File: config.mk
export PLATFORM = asap7
export DESIGN_NAME = display_driver
export DESIGN_NICKNAME = d
export VERILOG_FILES = /design/src/rtl/display_driver_pkg.sv /design/src/rtl/display_driver_seg7_decode.sv /design/src/rtl/display_driver.sv
export SDC_FILE = /design/constraint.sdc
export NUM_CORES = 1
export LEC_CHECK = 0
export ABC_CLOCK_PERIOD_IN_PS = 660
export BUFFER_PORTS_ARGS = -buffer_cell BUFx2_ASAP7_75t_R
export CAP_MARGIN = 20
export CORE_MARGIN = 3
export CORE_UTILIZATION = 52
export CORNER = TC
export CTS_CLUSTER_SIZE = 14
export DETAILED_ROUTE_END_ITERATION = 10
export GPL_ROUTABILITY_DRIVEN = 0
export HOLD_SLACK_MARGIN = 10.0
export PLACE_DENSITY = 0.7
export SYNTH_ARGS = -nofsm -noshare
export SYNTH_HDL_FRONTEND = slang
export SYNTH_SLANG_ARGS = --single-unit
File: constraint.sdc
# times in ps, capacitances in fF
create_clock -name clk -period 660 [get_ports clk]
set_clock_uncertainty 5 [all_clocks]
set_input_delay 66 -clock clk [delete_from_list [all_inputs] [get_ports clk]]
set_output_delay 66 -clock clk [all_outputs]
set_load 10 [all_outputs]
File: src/rtl/display_driver_pkg.sv
// Shared types, segment constants and arithmetic helpers for the
// multiplexed 4-digit decimal display driver.
package display_pkg;

    typedef enum logic [1:0] {
        ST_IDLE    = 2'd0,
        ST_CONVERT = 2'd1,
        ST_UPDATE  = 2'd2
    } state_e;

    localparam logic [6:0] SEG_0     = 7'h3F;
    localparam logic [6:0] SEG_1     = 7'h06;
    localparam logic [6:0] SEG_2     = 7'h5B;
    localparam logic [6:0] SEG_3     = 7'h4F;
    localparam logic [6:0] SEG_4     = 7'h66;
    localparam logic [6:0] SEG_5     = 7'h6D;
    localparam logic [6:0] SEG_6     = 7'h7D;
    localparam logic [6:0] SEG_7     = 7'h07;
    localparam logic [6:0] SEG_8     = 7'h7F;
    localparam logic [6:0] SEG_9     = 7'h6F;
    localparam logic [6:0] SEG_BLANK = 7'h00;
    localparam logic [6:0] SEG_MINUS = 7'h40;

    // Unsigned magnitude; 0x80 in signed mode stays 0x80 and reads as 128.
    function automatic logic [7:0] magnitude(input logic [7:0] v, input logic sm);
        if (sm && v[7]) begin
            return ~v + 8'd1;
        end else begin
            return v;
        end
    endfunction

    // One double-dabble step on {hundreds, tens, ones, binary}.
    function automatic logic [19:0] dd_step(input logic [19:0] v);
        logic [19:0] a;
        a = v;
        for (int i = 0; i < 3; i++) begin
            if (a[8 + 4*i +: 4] >= 4'd5) begin
                a[8 + 4*i +: 4] = a[8 + 4*i +: 4] + 4'd3;
            end else begin
                a[8 + 4*i +: 4] = a[8 + 4*i +: 4];
            end
        end
        return {a[18:0], 1'b0};
    endfunction

endpackage

File: src/rtl/display_driver_seg7_decode.sv
// Combinational BCD digit to active-high seven-segment pattern, with a
// blank override used for leading-zero suppression.
module seg7_decode
    import display_pkg::*;
(
    input  logic [3:0] digit_i,
    input  logic       blank_i,
    output logic [6:0] seg_o
);

    // Digit lookup; out-of-range codes show blank.
    always_comb begin
        seg_o = SEG_BLANK;
        if (blank_i) begin
            seg_o = SEG_BLANK;
        end else begin
            case (digit_i)
                4'd0:    seg_o = SEG_0;
                4'd1:    seg_o = SEG_1;
                4'd2:    seg_o = SEG_2;
                4'd3:    seg_o = SEG_3;
                4'd4:    seg_o = SEG_4;
                4'd5:    seg_o = SEG_5;
                4'd6:    seg_o = SEG_6;
                4'd7:    seg_o = SEG_7;
                4'd8:    seg_o = SEG_8;
                4'd9:    seg_o = SEG_9;
                default: seg_o = SEG_BLANK;
            endcase
        end
    end

endmodule

File: src/rtl/display_driver.sv
// Captures an 8-bit value, converts it to sign + 3 BCD digits over 9 cycles
// and drives a time-multiplexed 4-digit seven-segment display.
module display_driver
    import display_pkg::*;
#(
    parameter int REFRESH_DIV = 1024
) (
    input  logic       clk,
    input  logic       rst,
    input  logic       oi,
    input  logic [7:0] data_i,
    input  logic       signed_mode,
    output logic [6:0] seg,
    output logic [3:0] digit_en,
    output logic       busy
);

    localparam int CNT_W = $clog2(REFRESH_DIV);
    localparam logic [CNT_W-1:0] CNT_MAX = CNT_W'(REFRESH_DIV - 1);

    state_e      state_q;
    logic [2:0]  step_q;
    logic [19:0] conv_q;
    logic        conv_sign_q;
    logic        pend_valid_q;
    logic [7:0]  pend_data_q;
    logic        pend_signed_q;
    logic        busy_q;
    logic [3:0]  hund_q, tens_q, ones_q;
    logic        sign_q;

    logic [3:0]  hund_s, tens_s, ones_s;
    logic        sign_s;
    logic [7:0]  src_data_s;
    logic        src_signed_s;
    logic [19:0] start_conv_s;
    logic        start_neg_s;

    logic [CNT_W-1:0] cnt_q, cnt_d;
    logic [1:0]  idx_q, idx_d;
    logic [3:0]  digit_en_q, digit_en_d;
    logic [6:0]  seg_q, seg_d;
    logic [3:0]  dec_digit_s;
    logic        dec_blank_s;
    logic [6:0]  dec_seg_s;

    // Displayed value as it will be after this edge, so seg follows an update at once.
    always_comb begin
        if (state_q == ST_UPDATE) begin
            hund_s = conv_q[19:16];
            tens_s = conv_q[15:12];
            ones_s = conv_q[11:8];
            sign_s = conv_sign_q;
        end else begin
            hund_s = hund_q;
            tens_s = tens_q;
            ones_s = ones_q;
            sign_s = sign_q;
        end
    end

    // A fresh strobe always beats the pending slot (last write wins).
    always_comb begin
        if (oi) begin
            src_data_s   = data_i;
            src_signed_s = signed_mode;
        end else begin
            src_data_s   = pend_data_q;
            src_signed_s = pend_signed_q;
        end
        start_conv_s = {12'd0, magnitude(src_data_s, src_signed_s)};
        start_neg_s  = src_signed_s & src_data_s[7];
    end

    // Conversion sequencer, pending slot and displayed-value registers.
    always_ff @(posedge clk or posedge rst) begin
        if (rst) begin
            state_q       <= ST_IDLE;
            step_q        <= 3'd0;
            conv_q        <= 20'd0;
            conv_sign_q   <= 1'b0;
            pend_valid_q  <= 1'b0;
            pend_data_q   <= 8'd0;
            pend_signed_q <= 1'b0;
            busy_q        <= 1'b0;
            hund_q        <= 4'd0;
            tens_q        <= 4'd0;
            ones_q        <= 4'd0;
            sign_q        <= 1'b0;
        end else begin
            hund_q <= hund_s;
            tens_q <= tens_s;
            ones_q <= ones_s;
            sign_q <= sign_s;
            case (state_q)
                ST_IDLE: begin
                    if (oi) begin
                        state_q     <= ST_CONVERT;
                        step_q      <= 3'd0;
                        conv_q      <= start_conv_s;
                        conv_sign_q <= start_neg_s;
                        busy_q      <= 1'b1;
                    end else begin
                        busy_q      <= pend_valid_q;
                    end
                end
                ST_CONVERT: begin
                    conv_q <= dd_step(conv_q);
                    step_q <= step_q + 3'd1;
                    busy_q <= 1'b1;
                    if (oi) begin
                        pend_valid_q  <= 1'b1;
                        pend_data_q   <= data_i;
                        pend_signed_q <= signed_mode;
                    end else begin
                        pend_valid_q  <= pend_valid_q;
                    end
                    if (step_q == 3'd7) begin
                        state_q <= ST_UPDATE;
                    end else begin
                        state_q <= ST_CONVERT;
                    end
                end
                ST_UPDATE: begin
                    if (oi || pend_valid_q) begin
                        state_q      <= ST_CONVERT;
                        step_q       <= 3'd0;
                        conv_q       <= start_conv_s;
                        conv_sign_q  <= start_neg_s;
                        pend_valid_q <= 1'b0;
                        busy_q       <= 1'b1;
                    end else begin
                        state_q      <= ST_IDLE;
                        busy_q       <= 1'b0;
                    end
                end
                default: begin
                    state_q      <= ST_IDLE;
                    pend_valid_q <= 1'b0;
                    busy_q       <= 1'b0;
                end
            endcase
        end
    end

    // Refresh timing and selection of the digit to be shown after this edge.
    always_comb begin
        if (cnt_q == CNT_MAX) begin
            cnt_d = '0;
            idx_d = idx_q + 2'd1;
        end else begin
            cnt_d = cnt_q + CNT_W'(1);
            idx_d = idx_q;
        end
        digit_en_d = 4'b0001 << idx_d;
        case (idx_d)
            2'd0: begin
                dec_digit_s = ones_s;
                dec_blank_s = 1'b0;
            end
            2'd1: begin
                dec_digit_s = tens_s;
                dec_blank_s = (hund_s == 4'd0) && (tens_s == 4'd0);
            end
            2'd2: begin
                dec_digit_s = hund_s;
                dec_blank_s = (hund_s == 4'd0);
            end
            default: begin
                dec_digit_s = 4'd0;
                dec_blank_s = 1'b1;
            end
        endcase
        if (idx_d == 2'd3) begin
            seg_d = sign_s ? SEG_MINUS : SEG_BLANK;
        end else begin
            seg_d = dec_seg_s;
        end
    end

    seg7_decode u_seg7_decode (
        .digit_i (dec_digit_s),
        .blank_i (dec_blank_s),
        .seg_o   (dec_seg_s)
    );

    // Refresh counter and the registered digit select / segment outputs.
    always_ff @(posedge clk or posedge rst) begin
        if (rst) begin
            cnt_q      <= '0;
            idx_q      <= 2'd0;
            digit_en_q <= 4'b0001;
            seg_q      <= SEG_0;
        end else begin
            cnt_q      <= cnt_d;
            idx_q      <= idx_d;
            digit_en_q <= digit_en_d;
            seg_q      <= seg_d;
        end
    end

    assign seg      = seg_q;
    assign digit_en = digit_en_q;
    assign busy     = busy_q;

endmodule

# After elaboration in Yosys (flattened, before gate mapping)
# Memory sizes are Yosys's and may differ from the RTL's.
# Index checks and enable logic that the tools add are counted.
# op_classes
addsub	7
order_cmp	3
n_eq_ne	9
n_shift	1
mux	35
bitwise_logic	3
n_reduce_logical	12
# ops
operator	count
one-hot mux 20 bit (3 select lines)	1
two-way mux 20 bit	2
two-way mux 7 bit	3
two-way mux 4 bit	5
two-way mux 8 bit	2
>= comparator 4 x 3 -> 1 bit, second input constant	3
one-hot mux 4 bit (3 select lines)	1
adder 10 x 1 -> 10 bit, second input constant	1
equality test 10 bit, second input constant	1
two-way mux 10 bit	1
two-way mux 3 bit	3
one-hot mux 1 bit (3 select lines)	3
one-hot mux 3 bit (3 select lines)	1
adder 4 x 2 -> 4 bit, second input constant	2
adder 8 x 1 -> 8 bit, second input constant	1
logical NOT 4 bit	2
two-way mux 1 bit	8
inverter 8 bit	1
equality test 2 bit, second input constant	3
two-way mux 2 bit	3
one-hot mux 2 bit (3 select lines)	1
AND reduction 3 bit	2
equality test 2 x 1 -> 1 bit, second input constant	2
logical NOT 2 bit	2
15 further kinds	16
# word_totals
ff_bits	73
rom_bits	112
output_inout_bits	12
elab_cells	87
n_memories	1
# mem_list
memory	words	word_bits	read_ports	rd_ports_with_merged_regs	write_ports	line	text
(no name shown)	16	7	1	0	0	display_driver_seg7_decode.sv:17	case (digit_i)

# Depth between registers and ports, before layout
# Gate-level depths: netlist of run 1.
# depth
depth_word	7
mapped_depth	10
ltp_nobuf	9

# Modules after synthesis
# A second synthesis of run 1 with hierarchy kept.
# unflattened
hier_cells	422
area_unflattened_um2	62.461
# by_module_without_submodules
module	n_inst	cells_per_inst	area_each_um2	seq_area_each_um2
display_driver	1	392	59.618	27.673
seg7_decode	1	30	2.843	0.000

# Worst setup path before layout of run 1
# Ideal clock, no wire load.
# synth_timing
path_kind	reg-to-reg
from	reg cnt_q[0]
to	reg seg_q[3] (netlist: seg[3])
setup_time_ps	21.8
t_arrival_ps	356.7
setup_slack_ps	276.5
stages_incl_launch_ff	11
n_path_buf	2
synth_period_minus_slack_ps	383.5
path_cell_list	DFFASRHQNx1 -> OR4x1 -> BUFx6f -> NOR3x2 -> XNOR2x2 -> AO32x1 -> AO21x1 -> BUFx6f -> NOR2x2 -> OR2x2 -> AND4x2
# synth_between
elab_chain_cells	7
elab_cells_between_ends	11
# synth_lines
element	line	text
start: declaration	display_driver.sv:39	logic [CNT_W-1:0] cnt_q, cnt_d;
start signal: assignment	display_driver.sv:195	cnt_q <= cnt_d;
equality test 10 bit *	display_driver.sv:148	if (cnt_q == CNT_MAX) begin
two-way mux 2 bit *	display_driver.sv:148	
via idx_d[0]	display_driver.sv:40	logic [1:0] idx_q, idx_d;
equality test 2 bit, or another cell as far along	display_driver.sv:156	case (idx_d)
one-hot mux 4 bit (3 select lines)	display_driver.sv:156	
memory read (16 x 7 bit)	--	
two-way mux 7 bit	display_driver_seg7_decode.sv:14	if (blank_i) begin
two-way mux 7 bit *	display_driver.sv:174	if (idx_d == 2'd3) begin
via seg_d[3]	display_driver.sv:42	logic [6:0] seg_q, seg_d;
end signal: assignment	display_driver.sv:198	seg_q <= seg_d;
end: declaration	display_driver.sv:42	
# Mark *: on every way through the listed nets, which the timed path passes. The rest lies on a longest branch.
# A chain may end at the register's enable or synchronous reset.

# Worst setup path in the final report of run 1
# Ends and elaborated chain as after synthesis.

==> results of run 1 <==
==> logic make-up after synthesis <==
family / share of synthesized area (%)
other cells: 0.0747
compound gates: 20.4
flops: 47.3
xor+xnor: 4.11
buf+inv: 6.15
simple gates: 21.7
fa+ha+maj: 0.224
==> metal layers <==
metal  vias to the layer above  routed length (um)
M2                        2199                 399
M5                           0                  15
M1                        1456                   -
M6                           0                   0
M4                          18                 100
M7                           -                   0
M3                         182                 501
==> power groups by stage <==
stage | Sequential (mW) | Clock (mW) | Combinational (mW)
floorplan | 0.220 | 0 | 0.277
global placement | 0.238 | 0 | 0.278
detailed placement | 0.238 | 0 | 0.281
CTS | 0.234 | 0.0923 | 0.282
global route | 0.238 | 0.0970 | 0.295
finish | 0.235 | 0.0913 | 0.282
==> area by class of cell <==
| class | instances | area, um^2 | area share [%] |
|---|---|---|---|
| inverters | 36 | 1.66 | 2.52 |
| repair buffers | 29 | 2.14 | 3.25 |
| clock buffers | 14 | 1.65 | 2.50 |
| well taps | 76 | 2.22 | 3.36 |
| flip-flops and latches | 73 | 27.7 | 42.0 |
| multi-input cells | 260 | 27.2 | 41.3 |
| clock inverters | 2 | 0.160 | 0.243 |
| tie cells | 73 | 3.19 | 4.85 |
==> critical path: stages (launching register included) <==
cell and delay (ps):
DFFASRHQNx1_ASAP7_75t_R 82, OR4x1_ASAP7_75t_R 75, NOR3x2_ASAP7_75t_R 40, XNOR2x2_ASAP7_75t_R 52, AO32x1_ASAP7_75t_R 33, AO21x1_ASAP7_75t_R 49
NOR2x2_ASAP7_75t_R 22, OR2x2_ASAP7_75t_R 24, AND4x2_ASAP7_75t_R 33
==> cell usage in the layout, fill, tap and decap left out, drive strengths merged, types with 16 or more instances in the layout <==
cell	n
INV	38
OA21	25
NOR2	24
AO21	38
AND3	23
DFFASRHQN	73
BUF	43
NAND2	29
OR3	16
TIEHI	73
==> timing repair <==
item                                   4_1_cts  5_1_grt
hold buffers                                 3        1
endpoints found under the hold margin        3        1
resized for setup                            0        0
==> stage by stage <==
stage	instances	hold WS [ps]	setup WS, ps
floorplan	466	48.9	277
global placement	543	49.8	238
detailed placement	543	51.4	231
CTS	562	11.2	227
global route	563	13.6	211
finish	563	18.4	227
==> final timing paths <==
kind	slack [ps]	cells after the start	from	to
worst max-delay path	227	8	cnt_q[0]	seg[3]
worst min-delay path	18	3	data_i[1]	pend_data_q[1]
worst max register to register	227	8	cnt_q[0]	seg[3]
worst min register to register	45	1	conv_q[7]	conv_q[8]
max in group asynchronous	490	3	rst	conv_q[15]
min in group asynchronous	34	2	rst	cnt_q[1]
==> synth_stat cells <==
cell                     number
NOR3x1_ASAP7_75t_R            2
AND3x1_ASAP7_75t_R           23
AO221x2_ASAP7_75t_R           1
AO21x1_ASAP7_75t_R           38
NOR2x1_ASAP7_75t_R           23
MAJx2_ASAP7_75t_R             1
OR3x2_ASAP7_75t_R             1
DFFASRHQNx1_ASAP7_75t_R      73
NAND3x1_ASAP7_75t_R           1
XOR2x2_ASAP7_75t_R            7
NOR3x2_ASAP7_75t_R            1
AOI221x1_ASAP7_75t_R          2
BUFx2_ASAP7_75t_R            20
NOR2x2_ASAP7_75t_R            1
AO32x1_ASAP7_75t_R            6
NAND2x1_ASAP7_75t_R          27
OA21x2_ASAP7_75t_R           25
INVx4_ASAP7_75t_R             1
OAI21x1_ASAP7_75t_R          14
NAND2x2_ASAP7_75t_R           2
AND4x1_ASAP7_75t_R            4
OR4x1_ASAP7_75t_R            12
XNOR2x2_ASAP7_75t_R           8
TIEHIx1_ASAP7_75t_R           1
OR2x4_ASAP7_75t_R             1
AOI21x1_ASAP7_75t_R           7
AO221x1_ASAP7_75t_R           1
BUFx6f_ASAP7_75t_R            2
OA211x2_ASAP7_75t_R           4
OAI22x1_ASAP7_75t_R          10
OA22x2_ASAP7_75t_R            2
OR2x2_ASAP7_75t_R             5
OR4x2_ASAP7_75t_R             3
AND4x2_ASAP7_75t_R            1
INVx1_ASAP7_75t_R            33
BUFx3_ASAP7_75t_R             1
INVx2_ASAP7_75t_R             2
BUFx4f_ASAP7_75t_R            1
OR3x1_ASAP7_75t_R            15
AND2x2_ASAP7_75t_R           12
==> sequential cells by signal, indices dropped and copies added (netlist names) <==
register / count
state_q: 2
busy: 1
tens_q: 4
conv_sign_q: 1
sign_q: 1
conv_q: 20
pend_valid_q: 1
hund_q: 4
ones_q: 4
step_q: 3
digit_en: 4
pend_data_q: 8
idx_q: 2
seg: 7
pend_signed_q: 1
cnt_q: 10
==> flow_summary.toml, run 1 <==
[grt]
grt.m4_usage_pct = 1.91
globalRoute.busiestLayer = "M2"
grt_pass1_wl_um = 1660
global_route.usage.m2_pct = 10.3
pin_count_of_the_biggest_net_entering_global_routing = 43
number_of_global_route_vias_before_repair = 3415
grtUsageTotal_pct = 4.46
gr-usage-m3_pct = 8.41
overflow = 0

[clocking]
cts.sinks = 73
cts_max_level = 3
cts-root-to-sink-buffers = 2
post_cts.repair.setup_buffers = 0
clk_latency_ps = 65
number_of_buffers_created_by_cts = 9
clk_transition_reported_paths_ps = 33
clock-root-buffer = "BUFx2_ASAP7_75t_R"
cts_tree = "done"

[timing]
clock.fmax_ghz = 2.31
finalWorstPathRequiredPeriod_ps = 433
setup_total_negative_slack_ps = 0
setup_violations = 0
relSlewSlack_pct = 38.3
tightest_slew_ps = 197
timing_hold_violations_final = 0
final_max_slew_violation_count = 0
fin_crit_sh_pct = 65.7
rsz0062_at_grt = "false"

[synth]
synthDominantAreaCellType = "DFFASRHQNx1_ASAP7_75t_R"
synth_area_leaders = "DFFASRHQNx1_ASAP7_75t_R, AO21x1_ASAP7_75t_R, OA21x2_ASAP7_75t_R, NAND2x1_ASAP7_75t_R, AND3x1_ASAP7_75t_R"
mappedNetlistArea_um2 = 58.5
yosysTopAreaCellShare_pct = 47.3
postSynthCellCount = 394
yosys_warning_total = 1
ys_types = 40
ys_seq_area_share_pct = 47.3
synth-seq-cells = 73
synth_area_per_cell_um2 = 0.149

[floorplanning]
die_area_um2 = 276
design.portCount = 24
fp.coreArea_um2 = 109
fp-row-count = 38
start_util_pct = 53.9
die_height_um = 16.6
chipWidth_um = 16.6

[finish]
finish.utilization_pct = 60.7
num-fill-cells = 563
syn_to_final_growth_pct = 12.6
layout-drive-gt1-share_pct = 25.5
insertedDiodeCount = 0
stdcell_area_um2 = 65.9
finish.net_count = 494

[routing]
wl_per_cell_um = 1.80
detail_route.iter0.violations = 153
antenna_violating_nets_post_route = 0
route.detailed.drc = 0
vias = 3855
totalWireLength_um = 1020
drt_pre_antenna_iters = 4
vias_per_cell = 6.85

[power_and_ir_drop]
share_clk_of_total_power_pct = 15.0
power_per_unit_of_standard_cell_area_nw_per_um2 = 9220
power.switching_fraction_pct = 41.0
pwr-share-seq_pct = 38.6
p_sw_mw = 0.249
p_int_mw = 0.358
pwr-share-comb_pct = 46.3
ir_drop_uv = 3860
leakage_nw = 42.2
total_power_of_the_final_layout_mw = 0.607

[critical_path]
worstSetupStartpointType = "flip-flop"
cp.arrival_ps = 478
crit_path_end_kind = "flip-flop"
setup_crit_path_kind = "flip-flop to flip-flop"
worst_path_fanout_max = 10
cp_data_required_time_ps = 705

[placement]
numPortBuffers = 23
dpl-instance-area_um2 = 63.8
detailedPlacementHpwl_um = 729

[flow_run]
maxCapViolCount = 0

[min_path]
hold_path.class = "input port to flip-flop"

[outcome]
run_status = "finished clean"
No activity file was read; power rests on OpenSTA's default activity.
==> run 2, diff against run 1 <==
ABC_CLOCK_PERIOD_IN_PS = 410   (was 660)
clock period = 410 ps   (was 660 ps; I/O delays follow)
==> flow_summary.toml, run 2 (same netlist as run 1, synthesis figures left out) <==
[routing]
vias_per_cell = 6.67
antenna_violating_nets_post_route = 0
drt_pre_antenna_iters = 4
route.detailed.drc = 0
wl_m2_um = 399
totalWireLength_um = 1040
wl_m4_um = 90
vias = 3897
wl_m3_um = 536
detail_route.iter0.violations = 86
wl_per_cell_um = 1.78

[grt]
pin_count_of_the_biggest_net_entering_global_routing = 42
number_of_global_route_vias_before_repair = 3551
overflow = 0
globalRoute.busiestLayer = "M2"
grt_pass1_wl_um = 1720
global_route.usage.m2_pct = 10.2
grtUsageTotal_pct = 4.60
gr-usage-m3_pct = 9.20
grt.m4_usage_pct = 1.84

[timing]
finalWorstPathRequiredPeriod_ps = 396
fin_crit_sh_pct = 96.6
final_max_slew_violation_count = 0
clock.fmax_ghz = 2.53
worst_hold_slack_ps = 14.0
setup_total_negative_slack_ps = 0
timing.final.ws_setup_ps = 14.0
rsz0062_at_grt = "false"
relSlewSlack_pct = 49.6
timing_hold_violations_final = 0
setup_violations = 0
tightest_slew_ps = 161

[finish]
stdcell_area_um2 = 67.5
insertedDiodeCount = 0
layout-drive-gt1-share_pct = 28.5
registers.top_by_ff_count = "conv_q"
mostFrequentLayoutCells = "DFFASRHQNx1_ASAP7_75t_R, TIEHIx1_ASAP7_75t_R, BUFx2_ASAP7_75t_R"
reg_top3 = "conv_q (20), cnt_q (10), pend_data_q (8)"
syn_to_final_growth_pct = 15.3
largest_register_ffs = 20
finish.net_count = 515

[critical_path]
crit_path_end_kind = "flip-flop"
timing.critical_path.slowest_cell_delay_ps = 75
setup_crit_path_kind = "flip-flop to flip-flop"
crit_family = "simple AND/OR/NAND/NOR gates"
critPathBufInv = 0
worstSetupStartpointType = "flip-flop"
crit_path_cell_trace = "OR4x2 -> NOR3x2 -> XNOR2x2 -> AO32x1 -> AO21x1 -> NOR2x2 -> OR2x2 -> AND4x2"
cp_data_required_time_ps = 451
cp.arrival_ps = 437
worst_path_fanout_max = 9
worst_path_max_delay_cell = "DFFASRHQNx1_ASAP7_75t_R"

[clocking]
clk_latency_ps = 66
cts_max_level = 3
cts_repair_resize_count = 0
cts-root-to-sink-buffers = 2
clk_transition_reported_paths_ps = 37
cts_tree = "done"
clock-root-buffer = "BUFx2_ASAP7_75t_R"
cts.sinks = 73
number_of_buffers_created_by_cts = 9

[flow_run]
maxCapViolCount = 0

[placement]
detailedPlacementHpwl_um = 768
numPortBuffers = 23
dpl-instance-area_um2 = 65.1
setup_slack_after_placement_ps = 24.6

[power_and_ir_drop]
ir_drop_uv = 5130
power_per_unit_of_standard_cell_area_nw_per_um2 = 14400
leakage_nw = 44.6
total_power_of_the_final_layout_mw = 0.972

[floorplanning]
fp.coreArea_um2 = 109
fp-row-count = 38
design.portCount = 24
die_height_um = 16.6
chipWidth_um = 16.6
die_area_um2 = 276
start_util_pct = 53.9

[min_path]
hold_path.class = "input port to async pin"

[outcome]
run_status = "finished clean"
## run 2: changes by cell type in the layout (fill, tap and decap cells not counted)
cell,change
BUFx10_ASAP7_75t_R,-2
BUFx2_ASAP7_75t_R,+11
BUFx3_ASAP7_75t_R,+11
BUFx6f_ASAP7_75t_R,+2
INVx4_ASAP7_75t_R,-1
## run 2: worst paths after layout
check	cells past startpoint	from	slack (ps)	to
max	8	cnt_q[5]	14	seg[3]
min in group clk	3	data_i[6]	16	pend_data_q[6]
min	3	rst	14	cnt_q[4]
max reg2reg	8	cnt_q[5]	14	seg[3]
max in group asynchronous	4	rst	275	conv_q[15]
min reg2reg	1	conv_q[7]	48	conv_q[8]
## run 2: worst register-to-register path, stage by stage (launching register included)
cell and delay [ps]:
DFFASRHQNx1_ASAP7_75t_R 75, OR4x2_ASAP7_75t_R 63, NOR3x2_ASAP7_75t_R 21, XNOR2x2_ASAP7_75t_R 47, AO32x1_ASAP7_75t_R 34, AO21x1_ASAP7_75t_R 49
NOR2x2_ASAP7_75t_R 25, OR2x2_ASAP7_75t_R 24, AND4x2_ASAP7_75t_R 34
## run 2: power by group
| group | total, mW | switching [mW] | internal [mW] |
|---|---|---|---|
| sequential | 0.371 | 0.0742 | 0.297 |
| combinational | 0.472 | 0.255 | 0.217 |
| clock | 0.129 | 0.0706 | 0.0584 |
| total | 0.972 | 0.400 | 0.572 |
## run 2: final cells by class
class,count,area [um^2]
fill,588,41.1
sequential,73,27.7
multi-input combinational,260,27.2
timing repair buffer,50,3.98
tie,73,3.19
tap,76,2.22
inverter,36,1.66
clock buffer,15,1.46
clock inverter,1,0.0729
## run 2: routing by layer
layer	share of wire [%]	vias to the layer above
M1	-	1498
M2	38	2220
M3	51	158
M4	8.6	21
M5	1.5	0
M6	0	0
M7	0	-
## run 2: stage by stage
stage / utilization, % / std cells
after CTS: 62.1 / 583
final: 62.1 / 584
after floorplan: - / 466
after global routing: 62.1 / 584
after detailed placement: 59.9 / 556
after global placement: 59.9 / 556
## run 2: what timing repair did
| item | 4_1_cts | 5_1_grt |
|---|---|---|
| endpoints found under the hold margin | 30 | 2 |
| setup buffers | 0 | 0 |
| hold buffers | 11 | 1 |
==> run 3, diff against run 2 <==
ABC_CLOCK_PERIOD_IN_PS = 420   (was 410)
SETUP_SLACK_MARGIN = 40.0   (was not set)
clock period = 420 ps   (was 410 ps; I/O delays follow)
==> flow_summary.toml, run 3 (same netlist as run 1, synthesis figures left out) <==
[grt]
overflow = 0
number_of_global_route_vias_before_repair = 3608
grtUsageTotal_pct = 4.40
grt_pass1_wl_um = 1670
pin_count_of_the_biggest_net_entering_global_routing = 46

[routing]
route.detailed.drc = 0
drt_pre_antenna_iters = 4
vias = 3899
detail_route.iter0.violations = 97
totalWireLength_um = 997
antenna_violating_nets_post_route = 0
wl_per_cell_um = 1.69
vias_per_cell = 6.60

[power_and_ir_drop]
power_per_unit_of_standard_cell_area_nw_per_um2 = 14000
p_int_mw = 0.560
share_clk_of_total_power_pct = 13.5
ir_drop_uv = 4740
power.switching_fraction_pct = 41.3
pwr-share-comb_pct = 49.0
pwr-share-seq_pct = 37.6
leakage_nw = 45.6
p_sw_mw = 0.394

[flow_run]
maxCapViolCount = 0

[floorplanning]
chipWidth_um = 16.6
fp-row-count = 38
die_height_um = 16.6
fp.coreArea_um2 = 109
start_util_pct = 53.9
die_area_um2 = 276
design.portCount = 24

[timing]
rsz0062_at_grt = "false"
final_max_slew_violation_count = 0
finalWorstPathRequiredPeriod_ps = 367
clock.fmax_ghz = 2.72
relSlewSlack_pct = 32.7
timing_hold_violations_final = 0
setup_total_negative_slack_ps = 0
fin_crit_sh_pct = 87.5
worst_hold_slack_ps = 9.99
tightest_slew_ps = 215
setup_violations = 0

[clocking]
clk_latency_ps = 65
cts.sinks = 73
cts_max_level = 3
clk_transition_reported_paths_ps = 36
cts-root-to-sink-buffers = 2
number_of_buffers_created_by_cts = 9
cts_tree = "done"
clock-root-buffer = "BUFx2_ASAP7_75t_R"

[finish]
finish.net_count = 522
reg_top3 = "conv_q (20), cnt_q (10), pend_data_q (8)"
layout-drive-gt1-share_pct = 29.7
syn_to_final_growth_pct = 16.2
num-fill-cells = 588
mostFrequentLayoutCells = "DFFASRHQNx1_ASAP7_75t_R, TIEHIx1_ASAP7_75t_R, BUFx2_ASAP7_75t_R"
registers.top_by_ff_count = "conv_q"
insertedDiodeCount = 0
largest_register_ffs = 20

[critical_path]
crit_path_cell_trace = "OR4x2 -> NOR3x2 -> XNOR2x2 -> AO32x1 -> AO21x2 -> NOR2x2 -> OR2x2 -> AND4x2"
worst_path_fanout_max = 8
worstSetupStartpointType = "flip-flop"
worst_path_max_delay_cell = "DFFASRHQNx1_ASAP7_75t_R"
critPathBufInv = 0
crit_path_end_kind = "flip-flop"
timing.critical_path.slowest_cell_delay_ps = 71
cp.arrival_ps = 411
cp_data_required_time_ps = 463
crit_family = "simple AND/OR/NAND/NOR gates"
setup_crit_path_kind = "flip-flop to flip-flop"

[outcome]
run_status = "finished clean"

[placement]
numPortBuffers = 23
detailedPlacementHpwl_um = 747

[min_path]
hold_path.class = "input port to async pin"
[run 3: cell types whose count changed in the layout (fill, tap and decap cells not counted), sizes merged]
cell,previous run,this run
BUF,65,70
INV,37,39
[run 3: layout make-up]
class                   count  area [um^2]  area share [%]
flip-flops and latches     73         27.7            40.7
multi-input cells         260         27.2            40.0
repair buffers             57         4.48            6.58
tie cells                  73         3.19            4.70
well taps                  76         2.22            3.26
inverters                  36         1.66            2.44
clock buffers              13         1.31            1.93
clock inverters             3        0.248           0.364
[run 3: per-stage QoR]
| step | instances | total power [mW] | util (%) | area (um^2) | setup slack [ps] |
|---|---|---|---|---|---|
| 4_1_cts | 584 | 0.952 | 62.1 | 67.4 | 40.6 |
| 3_3_place_gp | 556 | 0.821 | 59.8 | 64.9 | 35.1 |
| 2_1_floorplan | 466 | 0.780 | - | 61.7 | 36.5 |
| 5_1_grt | 591 | 0.991 | 62.6 | 68.0 | 40.0 |
| 6_report | 591 | 0.954 | 62.6 | 68.0 | 52.5 |
| 3_5_place_dp | 556 | 0.826 | 59.8 | 64.9 | 29.9 |
[run 3: worst paths after layout]
kind                                start             end  slack (ps)  depth (start not counted)
min in group clk                data_i[6]  pend_data_q[6]          17                          3
worst min-delay path                  rst        cnt_q[5]          10                          2
worst max-delay path             cnt_q[5]          seg[3]          53                          8
worst max register to register   cnt_q[5]          seg[3]          53                          8
max in group asynchronous             rst      conv_q[10]         275                          3
worst min register to register  conv_q[7]       conv_q[8]          48                          1
[run 3: power groups by stage]
stage          Sequential [mW]  Clock [mW]  Combinational [mW]
2_1_floorplan            0.345           0               0.435
3_3_place_gp             0.364           0               0.456
3_5_place_dp             0.366           0               0.461
4_1_cts                  0.359       0.129               0.464
5_1_grt                  0.364       0.135               0.492
6_report                 0.359       0.128               0.467
[run 3: per-layer routing]
metal	track usage [%]	routed length, um	up-vias
M7	0	0	-
M6	0	0	0
M5	1.15	15	0
M4	1.84	96	22
M3	8.91	502	171
M2	9.47	384	2194
M1	-	-	1512
[run 3: timing repair]
item,4_1_cts,5_1_grt
resized for setup,1,0
setup endpoints to repair,4,1
hold buffers,10,2
setup buffers,2,5
pin swaps,0,2
hold endpoints to repair,5,3
